<file path="src/rtl/data_register_file_sb.sv">
// Register file with two registered read ports, write-to-read bypass, optional
// hardwired zero register and a per-register busy scoreboard for pending writebacks.
module data_register_file_sb #(
  parameter int ADDRESS_WIDTH = 4,
  parameter int DATA_WIDTH    = 8,
  parameter int ZERO_REGISTER = 1
) (
  input  logic                     clk,
  input  logic                     reset,
  input  logic                     write_enable,
  input  logic [ADDRESS_WIDTH-1:0] write_address,
  input  logic [DATA_WIDTH-1:0]    write_data,
  input  logic                     reserve_enable,
  input  logic [ADDRESS_WIDTH-1:0] reserve_address,
  input  logic                     read_enable,
  input  logic [ADDRESS_WIDTH-1:0] read_address_1,
  input  logic [ADDRESS_WIDTH-1:0] read_address_2,
  output logic [DATA_WIDTH-1:0]    read_data_1,
  output logic [DATA_WIDTH-1:0]    read_data_2,
  output logic                     busy_1,
  output logic                     busy_2
);

  localparam int DEPTH = 1 << ADDRESS_WIDTH;

  logic [DATA_WIDTH-1:0] regs_q [DEPTH];
  logic [DEPTH-1:0]      busy_q;
  logic [DEPTH-1:0]      busy_d;
  logic [DATA_WIDTH-1:0] read_data_1_q;
  logic [DATA_WIDTH-1:0] read_data_1_d;
  logic [DATA_WIDTH-1:0] read_data_2_q;
  logic [DATA_WIDTH-1:0] read_data_2_d;
  logic                  busy_1_q;
  logic                  busy_1_d;
  logic                  busy_2_q;
  logic                  busy_2_d;
  logic                  wr_ok_s;
  logic                  rsv_ok_s;

  // Register 0 never changes when hardwired, so it always reads 0 and never busy.
  assign wr_ok_s  = write_enable &&
                    !((ZERO_REGISTER != 0) && (write_address == {ADDRESS_WIDTH{1'b0}}));
  assign rsv_ok_s = reserve_enable &&
                    !((ZERO_REGISTER != 0) && (reserve_address == {ADDRESS_WIDTH{1'b0}}));

  // Post-edge busy state; a same-cycle reserve beats the clearing write.
  always_comb begin
    busy_d = busy_q;
    for (int i = 0; i < DEPTH; i++) begin
      busy_d[i] = (rsv_ok_s && (reserve_address == ADDRESS_WIDTH'(i))) ? 1'b1 :
                  (wr_ok_s  && (write_address   == ADDRESS_WIDTH'(i))) ? 1'b0 :
                  busy_q[i];
    end
  end

  // Next read-port values, with the write bypass.
  always_comb begin
    read_data_1_d = (wr_ok_s && (write_address == read_address_1)) ? write_data
                                                                     : regs_q[read_address_1];
    read_data_2_d = (wr_ok_s && (write_address == read_address_2)) ? write_data
                                                                     : regs_q[read_address_2];
    busy_1_d      = busy_d[read_address_1];
    busy_2_d      = busy_d[read_address_2];
  end

  // Register array.
  always_ff @(posedge clk) begin
    if (reset) begin
      for (int i = 0; i < DEPTH; i++) begin
        regs_q[i] <= {DATA_WIDTH{1'b0}};
      end
    end else if (wr_ok_s) begin
      regs_q[write_address] <= write_data;
    end
  end

  // Scoreboard bits.
  always_ff @(posedge clk) begin
    if (reset) begin
      busy_q <= {DEPTH{1'b0}};
    end else begin
      busy_q <= busy_d;
    end
  end

  // Read-port output registers hold while read_enable is low.
  always_ff @(posedge clk) begin
    if (reset) begin
      read_data_1_q <= {DATA_WIDTH{1'b0}};
      read_data_2_q <= {DATA_WIDTH{1'b0}};
      busy_1_q      <= 1'b0;
      busy_2_q      <= 1'b0;
    end else if (read_enable) begin
      read_data_1_q <= read_data_1_d;
      read_data_2_q <= read_data_2_d;
      busy_1_q      <= busy_1_d;
      busy_2_q      <= busy_2_d;
    end
  end

  assign read_data_1 = read_data_1_q;
  assign read_data_2 = read_data_2_q;
  assign busy_1      = busy_1_q;
  assign busy_2      = busy_2_q;

endmodule
</file>
<file path="config.mk">
export PLATFORM = ihp-sg13g2
export DESIGN_NAME = data_register_file_sb
export DESIGN_NICKNAME = d
export VERILOG_FILES = /design/src/rtl/data_register_file_sb.sv
export SDC_FILE = /design/constraint.sdc
export NUM_CORES = 1
export LEC_CHECK = 0
export BUFFER_PORTS_ARGS = -buffer_cell sg13g2_buf_2
export CORE_MARGIN = 20
export CORE_UTILIZATION = 30
export CTS_CLUSTER_SIZE = 4
export DETAILED_ROUTE_END_ITERATION = 8
export GPL_TIMING_DRIVEN = 0
export PLACE_DENSITY_LB_ADDON = 0.08
export SETUP_SLACK_MARGIN = 0.2
export SYNTH_ARGS = -nofsm -noshare
export SYNTH_HDL_FRONTEND = slang
export SYNTH_SLANG_ARGS = --single-unit
</file>
<file path="constraint.sdc">
create_clock -name clk -period 1.7 [get_ports clk]
set_input_delay 0.255 -clock clk [delete_from_list [all_inputs] [get_ports clk]]
set_output_delay 0.255 -clock clk [all_outputs]
set_load 0.05 [all_outputs]
</file>
==> results of run 1 <==
worst reg2reg max path, stage by stage, from the launching register on:
cell and delay (ps):
dfrbpq_1 190, mux4_1 240, mux4_1 240, mux2_1 210, a21oi_1 100, nor2_1 40
what timing repair did:
action                                  in CTS  in global routing
gates resized for setup                     32                 12
endpoints found under the setup margin      31                 46
hold endpoints to repair                     0                  0
setup buffers                                3                  2
pin swaps                                    3                  4
metal layers:
| layer | wire (µm) | up-vias |
|---|---|---|
| Metal1 | - | 3869 |
| Metal2 | 25100 | 3584 |
| Metal3 | 23500 | 142 |
| Metal4 | 1200 | 4 |
| Metal5 | 14 | - |
sequential cells by signal, indices dropped and copies added (netlist names):
| name | cells |
|---|---|
| busy_1 | 1 |
| busy_2 | 1 |
| busy_q | 15 |
| read_data_1 | 8 |
| read_data_2 | 8 |
| regs_q | 120 |
layout by cell type, fill, tap and decap left out, types with 8 or more instances in the layout:
| cell | netlist | layout |
|---|---|---|
| buf_8 | 11 | 46 |
| inv_1 | 27 | 34 |
| tiehi | 1 | 153 |
| nand2_1 | 202 | 202 |
| nor2b_1 | 47 | 47 |
| buf_16 | 0 | 16 |
| xor2_1 | 8 | 8 |
| buf_1 | 56 | 97 |
| a22oi_1 | 29 | 29 |
| o21ai_1 | 10 | 10 |
| or2_1 | 10 | 10 |
| nor2_1 | 43 | 43 |
| nor3_1 | 8 | 8 |
| mux2_1 | 56 | 56 |
| dfrbpq_1 | 153 | 153 |
| mux4_1 | 65 | 65 |
| buf_2 | 15 | 63 |
| buf_4 | 14 | 22 |
| a21oi_1 | 118 | 118 |
cell families (layout without fill, tap and decap cells):
logic type,count (synthesis),count (layout),share of synthesized area [%]
buf+inv,124,279,6.91
other cells,1,153,0.0433
simple gates,357,357,17.4
flops,153,153,44.7
xor+xnor,9,9,0.779
compound gates,163,163,9.30
mux,121,121,20.8
metrics by stage:
step	hold WS (ps)	util, %	total power, mW
2_1_floorplan	287	-	5.50
3_3_place_gp	297	33.3	5.71
3_5_place_dp	304	34.2	5.76
4_1_cts	88.9	37.2	9.92
5_1_grt	112	37.3	10.2
6_report	114	37.3	9.86
power by group through the flow:
| stage | Sequential, mW | Clock [mW] | Combinational, mW |
|---|---|---|---|
| 2_1_floorplan | 5.01 | 0 | 0.498 |
| 4_1_cts | 4.96 | 4.20 | 0.764 |
| 3_5_place_dp | 5.00 | 0 | 0.757 |
| 3_3_place_gp | 5.00 | 0 | 0.707 |
| 5_1_grt | 4.96 | 4.38 | 0.828 |
| 6_report | 4.96 | 4.13 | 0.768 |
worst max-delay path by stage:
stage | from | endpoint | depth (start not counted)
floorplan | read_address_1[2] | read_data_1[0] | 7
global placement | read_address_2[0] | read_data_2[0] | 7
detailed placement | read_address_1[2] | read_data_1[6] | 10
CTS | write_address[1] | busy_2 | 13
global route | write_address[2] | busy_2 | 13
finish | write_address[1] | busy_2 | 13
area by class of cell:
cell class / count / area [µm²] / area share [%]
timing repair buffer: 99 / 887 / 4.37
buffer: 96 / 1010 / 4.99
clock buffer: 49 / 1500 / 7.41
multi-input combinational: 650 / 8110 / 39.9
clock inverter: 7 / 38.1 / 0.188
tie: 153 / 1110 / 5.47
inverter: 28 / 154 / 0.759
sequential: 153 / 7500 / 36.9
==> metrics.csv, run 1 <==
metric;value;unit
Post-Layout Cell Count;1235;
Metal2 Use GR;20.6;%
share of cells above drive strength 1;12.8;%
clock share of power;41.9;%
WP buf/inv;6;
Setup-failing EPs final;0;
Metal3 global-route usage;14.7;%
Initial Utilization;30.8;%
GR peak layer;Metal2;
Syn Inst Count;928;
Ports;47;
GPL Wtd Cong;0.462;
buffers added on ports;26;
sequential area share after synthesis;44.7;%
Max Buffers Root-to-Sink;3;
Worst setup EP type;register;
Sink Count;153;
CTS tree;built;
area of the die;0.0764;mm²
total global routing overflow;0;
largest net degree at the start of global routing;17;
most frequent cells after synthesis;nand2_1, dfrbpq_1, a21oi_1;
worst hold path type;primary input to register;
fmax;664;MHz
vias per inst;6.15;
fill count;3485;
Seq pwr share;50.3;%
R2R cell count;5;
CP Launch Type;primary input;
Max H-tree Level;5;
WL final;49800;µm
Worst-path clk slew;30;ps
Final WS setup;193;ps
Syn-to-layout area delta;21.1;%
setup tns final;0;ps
DIE HEIGHT;276;µm
# rows;61;
number of global-route vias before repair;8005;
Least-Margin Pin Slew;536;ps
RSZ-0062 raised after global routing;true;
mapped cell area;0.0168;mm²
power density cells;485;mW/mm²
via count;7599;
final hold violations;0;
Setup CP Type;primary input to register;
share of the synthesized area in the top cell type;44.7;%
clock period minus final worst setup slack;1510;ps
die width;276;µm
Well Taps;0;
slowest stage delay, CP;190;ps
grt Metal4 use;0;%
switch share;18.0;%
Fin Clk Skew;5.61;ps
DRC Markers;0;
Worst Hold Launch;read_enable;
failing checks;fanout limit;
ANT cells;0;
max-fanout violation count;1;
pre-CTS WS;-761;ps
most used flip-flop cell after synthesis;dfrbpq_1;
hold_buf cts;0;
RR Startpoint;regs_q[7][0];
overall routing resource usage;8.69;%
worst rel slew slack;78.6;%
placed cells;1174;
P_int;8.08;mW
R2R Path End;read_data_2[0];
fin area;0.0203;mm²
global-route wire length before repair;70600;µm
Hold EP;read_data_1[7];
Comb pwr share;7.8;%
Netlist cell types;37;
Max Cap Viol;0;
leading area contributor after synthesis;dfrbpq_1;
Critical Path AT;1730;ps
Clock Root Buffer;buf_8;
DRT Pass-1 Iters;5;
Final ANT Viol Nets;0;
WL/cell;40.3;µm
Net Sw Power;1.78;mW
synthesized area per cell;18.1;µm²
worst skew pair latency;370;ps
final-stage net count;1259;
Worst R2R Setup Slack;560;ps
most frequent cell after synthesis;nand2_1;
CP max FO;8;
Num CTS Buffers;49;
flops & latches, synth;153;
core region area;0.0545;mm²
worst endpoint required time;1920;ps
1st-iter DRT viols;476;
Crit path max-delay family;buffers and inverters;
antenna violations before repair;0;
Placed Area;0.0186;mm²
outcome;finished with violations;
CP max stage cell;a221oi_1;
Worst VDD drop;5930;µV
period utilization;88.7;%
top post-synthesis cells by area;dfrbpq_1, mux4_1, nand2_1;
Slew Viols, Final;0;
Post-DP HPWL;39600;µm
WHS Path Cells;4;
Yosys warnings;1;
CP most frequent cell;buf_2;
Leakage Power;2220;nW
CP cell instances;buf_2, buf_8, buf_2, nand2b_1, buf_4, or3_1, buf_8, buf_2, a22oi_1, a221oi_1, o21ai_1, nand2b_1, a221oi_1;
(Power assumes the default switching activity.)
==> run 2, diff against run 1 <==
Settings changed: CELL_PAD_IN_SITES_DETAIL_PLACEMENT from default to 1, CELL_PAD_IN_SITES_GLOBAL_PLACEMENT from default to 2.
==> run 2 against run 1 <==
Against the previous run: the flow still finishes with violations (fanout limit); total power grew 0.61%; via count grew 0.78%; setup slack gained 15 ps; register-to-register slack is essentially flat; clock power grew 1%; critical path depth is the same; global-route usage grew 0.44 points; final cell count grew 1.7%; critical path type unchanged.
==> metrics.csv, run 2 (synthesis gave the netlist of run 1 again) <==
metric;value;unit;change
max-fanout violation count;1;;unchanged
Slew Viols, Final;0;;unchanged
slowest stage delay, CP;200;ps;about the same
WL/cell;42.1;µm;+4.4%
Final ANT Viol Nets;0;;unchanged
RSZ-0062 raised after global routing;true;;
Setup-failing EPs final;0;;unchanged
Largest Register;regs_q;;
# rows;61;;unchanged
Comb pwr share;8.0;%;+0.2 points
CP cell instances;buf_2, buf_8, buf_2, nand2b_1, buf_4, or3_1, buf_8, buf_2, a22oi_1, a221oi_1, o21ai_1, nand2b_1, a221oi_1;;
commonest non-fill, non-tap cells in the layout;nand2_1, dfrbpq_1, tiehi;;
outcome;finished with violations;;
Seq pwr share;50.0;%;-0.3 points
power density cells;483;mW/mm²;-0.51%
fin area;0.0205;mm²;+1.1%
most common cell after layout, fill and taps aside;nand2_1;;
global-route wire length before repair;73800;µm;+4.4%
total global routing overflow;0;;unchanged
area of the die;0.0764;mm²;unchanged
clock share of power;42.0;%;about the same
worst endpoint required time;1930;ps;about the same
Crit path max-delay family;buffers and inverters;;
worst setup path end;busy_2;;
share of cells above drive strength 1;12.9;%;+0.10 points
Leakage Power;2120;nW;-4.5%
Max Cap Viol;0;;unchanged
via count;7658;;+0.78%
CP most frequent cell;buf_2;;
Max H-tree Level;5;;unchanged
fmax;670;MHz;+0.99%
largest net degree at the start of global routing;17;;unchanged
RR Startpoint;regs_q[5][0];;
number of global-route vias before repair;8348;;+4.3%
period utilization;87.8;%;-0.87 points
Least-Margin Pin Slew;537;ps;+0.644 ps
core region area;0.0545;mm²;unchanged
ANT cells;0;;unchanged
failing checks;fanout limit;;
R2R cell count;7;;+2
DRT Pass-1 Iters;4;;-1
clock period minus final worst setup slack;1490;ps;-14.8 ps
Worst setup EP type;register;;
Clock Root Buffer;buf_8;;
P_int;8.09;mW;+0.12%
crit path launch;write_address[1];;
worst hold path type;primary input to register;;
DRC Markers;0;;unchanged
final hold violations;0;;unchanged
Fin Clk Skew;5.33;ps;-0.284 ps
Critical Path AT;1730;ps;about the same
R2R Path End;read_data_2[0];;
Setup CP Type;primary input to register;;
Largest register FFs;120;;unchanged
final-stage net count;1280;;+1.7%
Worst VDD drop;17200;µV;+190%
Worst-path clk slew;30;ps;about the same
Initial Utilization;30.8;%;unchanged
Net Sw Power;1.83;mW;+2.9%
fill count;3777;;+8.4%
Syn-to-layout area delta;22.5;%;
hold_ws;114;ps;+0.668 ps
CP max FO;8;;unchanged
Well Taps;0;;unchanged
vias per inst;6.10;;-0.91%
DIE HEIGHT;276;µm;unchanged
antenna violations before repair;0;;unchanged
WP buf/inv;6;;unchanged
worst rel slew slack;78.6;%;about the same
worst skew pair latency;370;ps;about the same
Worst R2R Setup Slack;560;ps;about the same
GPL Wtd Cong;0.465;;+0.54%
CP max stage cell;a221oi_1;;
Post-DP HPWL;42000;µm;+6.1%
WL final;52800;µm;+6.2%
die width;276;µm;unchanged
Max Buffers Root-to-Sink;3;;unchanged
overall routing resource usage;9.13;%;+0.44 points
Num CTS Buffers;49;;unchanged
buffers added on ports;26;;unchanged
1st-iter DRT viols;330;;-31%
Crit path depth;13;;unchanged
top flop regs;regs_q: 120 flops, busy_q: 15 flops;;
Ports;47;;unchanged
switch share;18.4;%;+0.40 points
CTS tree;built;;
CP Launch Type;primary input;;
Sink Count;153;;unchanged
Placed Area;0.0186;mm²;unchanged
[run 2: cell types whose count changed in the layout (fill, tap and decap cells not counted)]
cell	change
buf_4	+4
nor4_2	+2
buf_2	-4
buf_8	+2
nor4_1	-2
buf_1	+19
[run 2: power by group through the flow]
stage                     Sequential [mW]  Clock [mW]  Combinational [mW]
after floorplan                      5.01           0               0.498
after global placement               5.00           0               0.717
after detailed placement             5.00           0               0.772
after CTS                            4.96        4.22               0.783
after global routing                 4.96        4.40               0.857
final                                4.96        4.17               0.792
[run 2: metrics by stage]
stage	util [%]	setup TNS (ps)	instances	worst slack (ps)	power, mW
after detailed placement	34.2	-20930	1174	-763	5.77
after global placement	33.3	-2050	1106	-210	5.72
after floorplan	-	0	1080	352	5.50
after global routing	37.7	0	1256	150	10.2
after CTS	37.3	0	1244	204	9.96
final	37.7	0	1256	208	9.92
[run 2: worst min path at each step]
stage	startpoint	end	cells past startpoint
after global placement	regs_q[2][4]	regs_q[2][4]	2
final	read_enable	read_data_1[7]	4
after CTS	read_enable	read_data_1[7]	4
after floorplan	regs_q[3][0]	regs_q[3][0]	2
after global routing	read_enable	read_data_1[7]	4
after detailed placement	regs_q[1][5]	regs_q[1][5]	2
[run 2: worst reg2reg max path: stages (launching register included)]
cell      delay, ps
dfrbpq_1        190
mux2_1          120
a22oi_1         100
inv_1            50
mux4_1          180
mux2_1          220
a21oi_1         110
nor2_1           40
[run 2: area by class of cell]
cell class                 instances  area, µm²  share of cell area, %
clock buffer                      49       1500                   7.32
sequential                       153       7500                   36.5
buffer                            96       1020                   4.95
clock inverter                     7       38.1                  0.185
timing repair buffer             120       1090                   5.32
tie                              153       1110                   5.41
inverter                          28        154                  0.751
multi-input combinational        650       8130                   39.6
[run 2: timing repair]
| action | 4_1_cts | 5_1_grt |
|---|---|---|
| gates resized for setup | 32 | 23 |
| hold buffers | 0 | 0 |
| setup endpoints to repair | 38 | 26 |
| endpoints found under the hold margin | 0 | 0 |
| pin swaps | 5 | 13 |
| cloned | 0 | 0 |
| setup buffers | 14 | 12 |
[run 2: metal layers]
| metal | vias to the layer above | global-route usage (%) | wire length (µm) |
|---|---|---|---|
| Metal3 | 92 | 15.0 | 24200 |
| Metal1 | 3916 | - | - |
| Metal2 | 3650 | 21.8 | 27000 |
| Metal5 | - | 0 | 0 |
| Metal4 | 0 | 0.382 | 1630 |
